<file path="src/rtl/sipo_deserializer.sv">
// Parametrised serial-in/parallel-out deserializer with word framing,
// selectable bit order and a registered valid/ready word port with overrun flag.
module sipo_deserializer #(
  parameter int WIDTH     = 8,
  parameter bit MSB_FIRST = 1'b1,
  localparam int CW       = $clog2(WIDTH)
) (
  input  logic             clk,
  input  logic             reset,
  input  logic             serial_in,
  input  logic             bit_valid,
  input  logic             frame_start,
  input  logic             word_ready,
  output logic [WIDTH-1:0] parallel_out,
  output logic             word_valid,
  output logic             overrun,
  output logic [WIDTH-1:0] shift_out,
  output logic [CW-1:0]    bit_count
);

  logic [WIDTH-1:0] sh;
  logic [WIDTH-1:0] sh_next;
  logic [WIDTH-1:0] shifted;
  logic [WIDTH-1:0] seeded;
  logic [CW-1:0]    count;
  logic [CW-1:0]    count_next;
  logic             last_bit;
  logic             word_done;
  logic             handoff;

  // seeded is the register as if it had been empty before this bit arrived
  always_comb begin
    if (MSB_FIRST) begin
      shifted = {sh[WIDTH-2:0], serial_in};
      seeded  = {{(WIDTH-1){1'b0}}, serial_in};
    end else begin
      shifted = {serial_in, sh[WIDTH-1:1]};
      seeded  = {serial_in, {(WIDTH-1){1'b0}}};
    end
  end

  assign last_bit  = (count == CW'(WIDTH - 1));
  assign word_done = bit_valid && !frame_start && last_bit;
  assign handoff   = word_valid && word_ready;

  // frame_start realigns framing and never completes a word
  always_comb begin
    sh_next    = sh;
    count_next = count;
    if (frame_start) begin
      if (bit_valid) begin
        sh_next    = seeded;
        count_next = CW'(1);
      end else begin
        sh_next    = '0;
        count_next = '0;
      end
    end else if (bit_valid) begin
      sh_next    = shifted;
      count_next = last_bit ? '0 : count + CW'(1);
    end
  end

  always_ff @(posedge clk) begin
    if (reset) begin
      sh           <= '0;
      count        <= '0;
      parallel_out <= '0;
      word_valid   <= 1'b0;
      overrun      <= 1'b0;
    end else begin
      sh      <= sh_next;
      count   <= count_next;
      overrun <= word_done && word_valid && !word_ready;
      if (word_done) begin
        parallel_out <= shifted;
        word_valid   <= 1'b1;
      end else if (handoff) begin
        word_valid <= 1'b0;
      end
    end
  end

  assign shift_out = sh;
  assign bit_count = count;

endmodule
</file>
<file path="config.mk">
export PLATFORM = asap7
export DESIGN_NAME = sipo_deserializer
export DESIGN_NICKNAME = d
export VERILOG_FILES = /design/src/rtl/sipo_deserializer.sv
export SDC_FILE = /design/constraint.sdc
export NUM_CORES = 1
export LEC_CHECK = 0
export BUFFER_PORTS_ARGS = -buffer_cell BUFx4_ASAP7_75t_R
export CAP_MARGIN = 20
export CORE_ASPECT_RATIO = 0.75
export CORE_MARGIN = 1
export CORE_UTILIZATION = 55
export CORNER = WC
export CTS_BUF_LIST = BUFx4_ASAP7_75t_R BUFx8_ASAP7_75t_R
export DETAILED_ROUTE_END_ITERATION = 16
export GPL_ROUTABILITY_DRIVEN = 0
export PLACE_DENSITY = 0.82
export SLEW_MARGIN = 20
export SYNTH_ARGS = -nofsm -noshare
export SYNTH_HDL_FRONTEND = slang
export SYNTH_SLANG_ARGS = --single-unit
export TNS_END_PERCENT = 5
</file>
<file path="constraint.sdc">
# times in ps, capacitances in fF
create_clock -name clk -period 540 [get_ports clk]
set_clock_uncertainty 15 [all_clocks]
set_input_delay 81 -clock clk [delete_from_list [all_inputs] [get_ports clk]]
set_output_delay 81 -clock clk [all_outputs]
set_load 2 [all_outputs]
</file>
Word-level counts from Yosys, hierarchy flattened
Index checks and enable logic that the tools add are counted.
{ "word_totals": {"elab_cells": 25, "output_inout_bits": 21, "inputBits": 6, "reg_bits": 21} }
{ "op_classes": {"addsub": 1, "n_eq_ne": 1, "muxes": 9, "reduce_logical": 9} }
{ "op_table": {"columns": ["op", "n"], "rows": [
  ["$mux 8", 2],
  ["$mux 3", 3],
  ["$logic_and 1x1->1", 5],
  ["$mux 1", 4],
  ["$reduce_bool 2->1", 2],
  ["$add 3x1->3 const B", 1],
  ["$eq 3x3->1 const B", 1],
  ["$logic_not 1->1", 2]
]} }

Logic depth before layout (Yosys ltp)
Gate-level depths: netlist of the first run.
{ "logic_depth": {"ltp_word": 5, "mapped_depth": 4, "ltp_nobuf": 3} }

Worst setup path before layout of the first run
OpenSTA, ideal clock, no wires.
{ "synth_path": {"kind": "register to register", "from": "reg count[0] (netlist: bit_count[0])", "to": "reg count[2] (netlist: bit_count[2])", "path_buffers": 1, "stages_incl_launch_ff": 5, "arrival_ps": 237.4, "synth_period_minus_slack_ps": 282.0, "setup_ps": 29.7, "slack_ps": 258.0, "required_time_ps": 495.3, "path_cell_list": "DFFHQNx1 -> INVx1 -> BUFx3 -> AO31x2 -> AND3x1"} }
{ "synth_between": {"elab_chain_len": 4, "elab_cells_between_ends": 5, "cone_classes": "1 x add/sub; 1 x eq/ne; 3 x mux"} }
{ "synth_rtl": {"columns": ["element", "line", "text"], "rows": [
  ["start, declared", "25", "logic [CW-1:0] count;"],
  ["start signal, assigned", "73", "count <= count_next;"],
  ["$add 3x1->3 / $eq 3x3->1 (equally long branches)", "60, 42", null],
  ["$mux 3 *", "60", "count_next = last_bit ? '0 : count + CW'(1);"],
  ["$mux 3 *", "58", "end else if (bit_valid) begin"],
  ["$mux 3 *", "50", "if (frame_start) begin"]
]} }
Mark *: on every way between the ends. The rest lies on a longest branch, timed or not. The select of a mux whose other input is x is not followed.
A chain may end at the register's enable or synchronous reset.

Worst setup path in the final report of the first run
{ "layout_path": {"from": "reg count[0] (netlist: bit_count[0])", "to": "out bit_count[0]"} }
{ "layout_rtl": {"columns": ["element", "line", "text"], "rows": [
  ["end, declared", "18", "output logic [CW-1:0] bit_count"]
]} }
No word-level cell between the ends.

==> flow_summary_export.csv, run 1 <==
group,metric,value,unit
outcome,run_status,"complete, no violations",
timing,finalHoldViolCount,0,
placed_design,port_buffers,26,
worst_setup_path,critPathBufInv,2,
timing,slew_headroom,51.4,%
detailed_routing,drt_iter0_drc,8,
clocking,cts_setup_buffers,0,
clocking,cts_tree,"built",
synthesis,syn_area,14.1,sq um
pwr,p_per_area,3780,nW/um^2
detailed_routing,ant_nets,0,
worst_setup_path,end_kind,"primary output",
detailed_routing,drtPass1Iterations,2,
synthesis,syn_nets,112,
floorplanning,start_util,60.1,%
timing,finalSetupViolCount,0,
worst_setup_path,required,444,ps
worst_setup_path,crit_type,"reg2out",
synthesis,synth-seq-cells,21,
clocking,clk_path_buf_depth,2,
synthesis,yosysSeqAreaShare,43.6,%
timing,worst_slew_pin_slew,156,ps
worst_setup_path,cp-start-kind,"register",
floorplanning,die_h,6.38,microns
timing,rsz0062_at_grt,"no",
placed_design,hpwl,181,microns
floorplanning,core_region_area,23.4,sq um
clocking,numClockSinks,21,
worst_setup_path,arrival,330,ps
detailed_routing,finalWirelength,235,microns
worst_setup_path,rrSetupSlack,228,ps
global_routing,grt_usage,6.38,%
detailed_routing,vias,945,
detailed_routing,drc,0,
flow_run,maxCapViolations,0,
layout,diodes,0,
pwr,ir_drop,0.00204,V
pwr,p_total,0.0634,mW
clocking,cts_resized,0,
layout,seq_area,6.12,sq um
floorplanning,die-area,50.0,sq um
synthesis,ys_types,22,
layout,area_delta_synth_final,19.3,%
clocking,cts_max_level,1,
layout,final_nets,129,
clocking,ctsHoldBuffers,0,
pwr,p_leak,235,nW
layout,drive_gt1_share,33.6,%
global_routing,grt_pass1_vias,974,
worst_setup_path,cp_slowest_cell,"DFFHQNx1",
clocking,clock_latency,75,ps
clocking,clkSlewWorstSetupHoldPaths,36,ps
global_routing,grt_pass1_wl,405,microns
synthesis,synth_warnings,1,
global_routing,grt-ovfl-total,0,
synthesis,syn_avg_cell_area,0.133,sq um
floorplanning,rows,15,
timing,finalSetupTns,0,ps
synthesis,synthCells,106,
worst_setup_path,cp_max_fo,11,
timing,fin_crit_sh,78.9,%
clocking,cts_buffers,3,
worst_hold_path,hold_class,"in2reg",
timing,final-max-slew-violation-count,0,
layout,fin_util,71.7,%
global_routing,grt_max_degree,30,
worst_setup_path,cp_cell_sequence,"INVx1 > BUFx4",
worst_setup_path,cp_slowest_stage_delay,110,ps
floorplanning,die_w,7.84,microns
detailed_routing,via_per_inst,6.22,
floorplanning,ios,27,
layout,multi_input_area,5.73,sq um
clocking,root_buffer,"BUFx4",
timing,fmax,2350,MHz
worst_setup_path,path_delay_family,"buffers and inverters",
detailed_routing,route.detailed.wl_per_inst,1.55,microns
timing,min_period,426,ps
layout,fillers,120,
[final cells by class]
type / instances / area share [%]
clock buffer: 3 / 1.83
clock inverter: 1 / 0.348
inverter: 23 / 6.09
multi-input combinational: 48 / 34.2
sequential: 21 / 36.5
tap: 30 / 5.22
timing repair buffer: 26 / 15.8
[logic make-up after synthesis]
group,count (synthesis),synth area share [%]
flops,21,43.6
buf+inv,37,15.7
simple gates,27,19.4
compound gates,21,21.4
[worst paths after layout]
path,to,startpoint,cells after the start
hold / removal,word_valid,reset,2
setup / recovery,bit_count[0],bit_count[0],2
hold reg to reg,parallel_out[5],parallel_out[5],1
setup reg to reg,parallel_out[2],bit_count[0],2
[state kept, by name (all words and copies together) (netlist names)]
| register | flops |
|---|---|
| word_valid | 1 |
| overrun | 1 |
| parallel_out | 8 |
| bit_count | 3 |
| shift_out | 8 |
[cell usage in the layout (no fill, tap or decap), types with 2 or more instances in the layout]
cell type,netlist,final
BUFx4,0,29
INVx1,22,22
DFFHQNx1,21,21
AND5x1,8,8
AOI211x1,8,8
NAND2x1,8,8
OA211x2,7,7
AOI21x1,3,3
OR3x1,3,3
INVx2,1,2
NOR2x1,2,2
AND3x1,2,2
[cells in the mapped netlist (all sizes together)]
master / count / area [sq um]
AND3: 2 / 0.175
AND5: 8 / 0.933
AO21: 1 / 0.0875
AO31: 1 / 0.233
AOI21: 3 / 0.350
AOI211: 8 / 1.40
BUF: 14 / 1.18
DFFHQN: 21 / 6.12
INV: 23 / 1.02
NAND2: 8 / 0.700
NOR2: 2 / 0.175
NOR3: 1 / 0.160
OA211: 7 / 0.816
OAI21: 1 / 0.117
OR2: 1 / 0.0875
OR3: 3 / 0.262
OR4: 1 / 0.117
OR5: 1 / 0.117
[power breakdown]
part           internal (mW)  switching (mW)
registers             0.0368        0.000695
clock network        0.00826          0.0111
logic                0.00270         0.00354
[metal layers]
metal  track usage, %  wire length (microns)  vias to the layer above
M3               13.5                    121                       50
M2               11.7                     83                      491
M1                  -                      -                      384
M5               2.15                     10                        0
M7                  0                      0                        -
M6                  0                      0                        0
M4               3.85                     19                       20
[through the flow]
stage | hold WS [ps] | cells | setup slack [ps] | cell area [sq um]
6_report | 29.7 | 152 | 114 | 16.8
3_3_place_gp | 70.8 | 148 | 161 | 16.4
3_5_place_dp | 70.2 | 148 | 152 | 16.4
4_1_cts | 28.4 | 152 | 115 | 16.8
2_1_floorplan | 59.0 | 106 | 258 | 14.1
5_1_grt | 29.9 | 152 | 102 | 16.8
Note: power is estimated with default switching activity, not from simulation.
==> inputs of run 2 (changes only) <==
Clock period 540 ps to 435 ps, I/O delays scaled along.
==> flow_summary_export.csv, run 2 (synthesized netlist as in run 1, its figures left out) <==
group,metric,value,unit
outcome,run_status,"complete, no violations",
global_routing,grt-ovfl-total,0,
clocking,cts_max_level,1,
pwr,p_total,0.0785,mW
detailed_routing,via_per_inst,6.20,
flow_run,maxCapViolations,0,
global_routing,grt_pass1_vias,902,
timing,finalHoldViolCount,0,
placed_design,place_ws,114,ps
worst_setup_path,cp-start-kind,"register",
worst_setup_path,ff2ff_path_depth,2,
worst_setup_path,arrival,330,ps
global_routing,grt_max_degree,29,
pwr,ir_drop,0.00299,V
worst_setup_path,required,355,ps
detailed_routing,finalWirelength,228,microns
worst_hold_path,hold_class,"in2reg",
clocking,cts_setup_buffers,0,
detailed_routing,drt_iter0_drc,55,
timing,finalSetupViolCount,0,
floorplanning,die_w,7.84,microns
layout,area_delta_synth_final,19.8,%
timing,min_period,410,ps
placed_design,hpwl,173,microns
clocking,cts_buffers,3,
timing,fin_crit_sh,94.3,%
global_routing,grt_util_m3,11.8,%
clocking,clkSlewWorstSetupHoldPaths,35,ps
global_routing,use_m2,12.1,%
floorplanning,core_region_area,23.4,sq um
worst_setup_path,end_kind,"primary output",
timing,fmax,2440,MHz
timing,fin_ws,24.9,ps
worst_hold_path,hold-path-cell-count,2,
layout,final_nets,130,
global_routing,use_m4,3.85,%
timing,slew_headroom,50.2,%
global_routing,grt_usage,6.09,%
clocking,cts_tree,"built",
clocking,clk_path_buf_depth,2,
placed_design,port_buffers,26,
detailed_routing,vias,949,
floorplanning,start_util,60.1,%
layout,final_cell_mix,"BUFx4 (29), INVx1 (22), DFFHQNx1 (21)",
clocking,clock_latency,75,ps
clocking,cts_resized,0,
placed_design,place_inst,149,
floorplanning,die-area,50.0,sq um
layout,final_common_cell,"BUFx4",
pwr,p_per_area,4660,nW/um^2
clocking,ctsHoldBuffers,0,
detailed_routing,drtPass1Iterations,2,
timing,finalSetupTns,0,ps
floorplanning,die_h,6.38,microns
timing,rsz0062_at_grt,"no",
layout,fillers,136,
layout,diodes,0,
global_routing,top_usage_layer,"M2",
layout,fin_util,72.0,%
global_routing,grt_pass1_wl,381,microns
pwr,p_leak,236,nW
floorplanning,rows,15,
detailed_routing,drc,0,
floorplanning,ios,27,
timing,worst_slew_pin_slew,159,ps
clocking,numClockSinks,21,
worst_setup_path,crit_type,"reg2out",
layout,drive_gt1_share,34.1,%
clocking,root_buffer,"BUFx4",
timing,final-max-slew-violation-count,0,
detailed_routing,route.detailed.wl_per_inst,1.49,microns
layout,layoutNonFillerInstCount,153,
worst_setup_path,cp_max_fo,11,
detailed_routing,ant_nets,0,
==> run 2: changes by cell type in the layout (fill, tap and decap cells not counted) <==
cell / delta
BUFx2: +1
==> run 2: layer usage <==
metal	part of all wire [%]	routed length, microns
M7	0	0
M6	0	0
M5	3.1	7
M4	11	25
M3	50	115
M2	35	79
==> run 2: critical path, cell delays in order, from the launching register on <==
cell and delay, ps:
DFFHQNx1 111, INVx1 77, BUFx4 67
==> run 2: metrics by stage <==
step	hold WS, ps	area, sq um
finish	13.8	16.8
global route	12.9	16.8
CTS	12.7	16.8
detailed placement	70.8	16.5
global placement	70.9	16.5
floorplan	43.3	14.1
==> run 2: final cells by class <==
cell class,count,area [sq um],area share [%]
Sequential cell,21,6.12,36.4
Clock inverter,1,0.0583,0.346
Multi-Input combinational cell,48,5.73,34.0
Tap cell,30,0.875,5.19
Clock buffer,3,0.306,1.82
Inverter,23,1.02,6.06
Timing Repair Buffer,27,2.73,16.2
==> run 2: path summary, 6_finish.rpt <==
check	from	to	slack (ps)
hold / removal	reset	word_valid	14
hold reg to reg	parallel_out[6]	parallel_out[6]	71
setup / recovery	bit_count[0]	bit_count[0]	25
setup reg to reg	bit_count[0]	parallel_out[2]	121
==> run 2: power by group <==
group	switching, mW	internal [mW]
clock network	0.0135	0.0102
logic	0.00445	0.00348
registers	0.000872	0.0457
total	0.0188	0.0594
==> inputs of run 3 (changes only) <==
Settings changed: CORE_UTILIZATION 55 to 49, PLACE_DENSITY 0.82 to 0.78.
Clock period 435 ps to 370 ps, I/O delays scaled along.
==> flow_summary_export.csv, run 3 (synthesized netlist as in run 1, its figures left out) <==
group,metric,value,unit
timing,min_period,348,ps
worst_setup_path,cp-startpoint,"bit_count[1]",
worst_setup_path,cp_slowest_cell,"DFFHQNx1",
flow_run,maxCapViolations,0,
detailed_routing,via_per_inst,6.03,
worst_setup_path,cp_slowest_stage_delay,102,ps
layout,final_cell_mix,"BUFx4 (29), DFFHQNx1 (21), INVx1 (20)",
global_routing,grt_pass1_vias,870,
timing,fmax,2870,MHz
layout,fillers,141,
clocking,numClockSinks,21,
layout,area_delta_synth_final,21.0,%
worst_setup_path,arrival,278,ps
worst_setup_path,end_kind,"primary output",
detailed_routing,vias,940,
detailed_routing,drt_iter0_drc,38,
detailed_routing,ant_nets,0,
timing,final-max-slew-violation-count,0,
layout,final_nets,131,
detailed_routing,drtPass1Iterations,2,
timing,rsz0062_at_grt,"no",
layout,diodes,0,
worst_setup_path,cp-start-kind,"register",
clocking,ctsHoldBuffers,0,
clocking,clock_latency,75,ps
layout,drive_gt1_share,36.3,%
worst_setup_path,r2r-start,"bit_count[0]",
pwr,p_per_area,5450,nW/um^2
clocking,cts_max_level,1,
floorplanning,ios,27,
global_routing,grt_usage,5.46,%
global_routing,grt_pass1_wl,373,microns
floorplanning,core_region_area,26.6,sq um
floorplanning,die_w,8.18,microns
global_routing,grt-ovfl-total,0,
layout,multi_input_area,5.73,sq um
worst_setup_path,cp_cell_sequence,"INVx2 > BUFx4",
floorplanning,start_util,52.9,%
timing,fin_crit_sh,94.1,%
placed_design,port_buffers,26,
detailed_routing,route.detailed.wl_per_inst,1.46,microns
placed_design,hpwl,169,microns
clocking,cts_tree,"built",
worst_hold_path,hold-path-cell-count,2,
timing,slew_headroom,50.6,%
worst_setup_path,endpoint,"bit_count[1]",
timing,worst_slew_pin_slew,158,ps
floorplanning,rows,16,
timing,finalSetupTns,0,ps
worst_setup_path,required,300,ps
detailed_routing,drc,0,
worst_setup_path,crit_type,"reg2out",
clocking,clk_path_buf_depth,2,
clocking,clkSlewWorstSetupHoldPaths,35,ps
clocking,root_buffer,"BUFx4",
detailed_routing,finalWirelength,227,microns
layout,seq_area,6.12,sq um
worst_setup_path,cp_max_fo,11,
pwr,p_leak,239,nW
outcome,run_status,"complete, no violations",
pwr,ir_drop,0.00131,V
clocking,cts_buffers,3,
worst_setup_path,rr_endpoint,"parallel_out[3]",
worst_setup_path,rrSetupSlack,38,ps
floorplanning,die-area,54.3,sq um
layout,final_common_cell,"BUFx4",
worst_setup_path,ff2ff_path_depth,3,
timing,hold_ws,4.84,ps
floorplanning,die_h,6.64,microns
pwr,p_total,0.0927,mW
timing,finalHoldViolCount,0,
global_routing,grt_max_degree,29,
worst_hold_path,hold_class,"in2reg",
timing,finalSetupViolCount,0,
-- run 3: cell count changes in the layout (fill, tap and decap cells not counted) --
cell   previous run  this run
INVx2             2         4
INVx1            22        20
BUFx2             1         2
-- run 3: worst min path at each step --
stage / start / end / slack (ps)
4_1_cts: reset / word_valid / 5
5_1_grt: reset / word_valid / 5
3_5_place_dp: parallel_out[3] / parallel_out[3] / 70
6_report: reset / word_valid / 5
2_1_floorplan: reset / parallel_out[2] / 34
3_3_place_gp: parallel_out[4] / parallel_out[4] / 71
-- run 3: metrics by stage --
step / utilization [%] / worst slack, ps / instances / instance area [sq um]
finish: 63.9 / 21.9 / 156 / 17.0
global route: 63.9 / 14.6 / 156 / 17.0
CTS: 63.7 / 4.37 / 155 / 16.9
detailed placement: 62.2 / 58.9 / 151 / 16.5
global placement: 62.2 / 61.6 / 151 / 16.5
floorplan: - / 88.0 / 106 / 14.1
-- run 3: routing by layer --
layer / track usage [%] / wire (microns)
M4: 3.05 / 21
M3: 9.70 / 104
M5: 1.75 / 9
M6: 0 / 0
M2: 12.4 / 92
M7: 0 / 0
-- run 3: area by class of cell --
type / instances / share of cell area, %
Timing Repair Buffer: 28 / 16.5
Clock inverter: 1 / 0.343
Tap cell: 32 / 5.49
Sequential cell: 21 / 36.0
Multi-Input combinational cell: 48 / 33.7
Clock buffer: 3 / 1.80
Inverter: 23 / 6.17
-- run 3: critical path: cells and delay by family (launching register included) --
kind | cells | cell delay, ps
buf+inv | 2 | 98
flops | 1 | 102
-- run 3: power breakdown --
group          leakage [nW]  internal, mW  switching (mW)  total (mW)
Sequential             54.0        0.0537        0.000925      0.0547
Combinational           179       0.00423         0.00546     0.00987
Clock                  5.66        0.0120          0.0160      0.0281
-- run 3: timing repair --
item,in CTS,in global routing
setup endpoints to repair,2,1
setup buffers,0,1
gates cloned,0,0
gates resized for setup,2,0
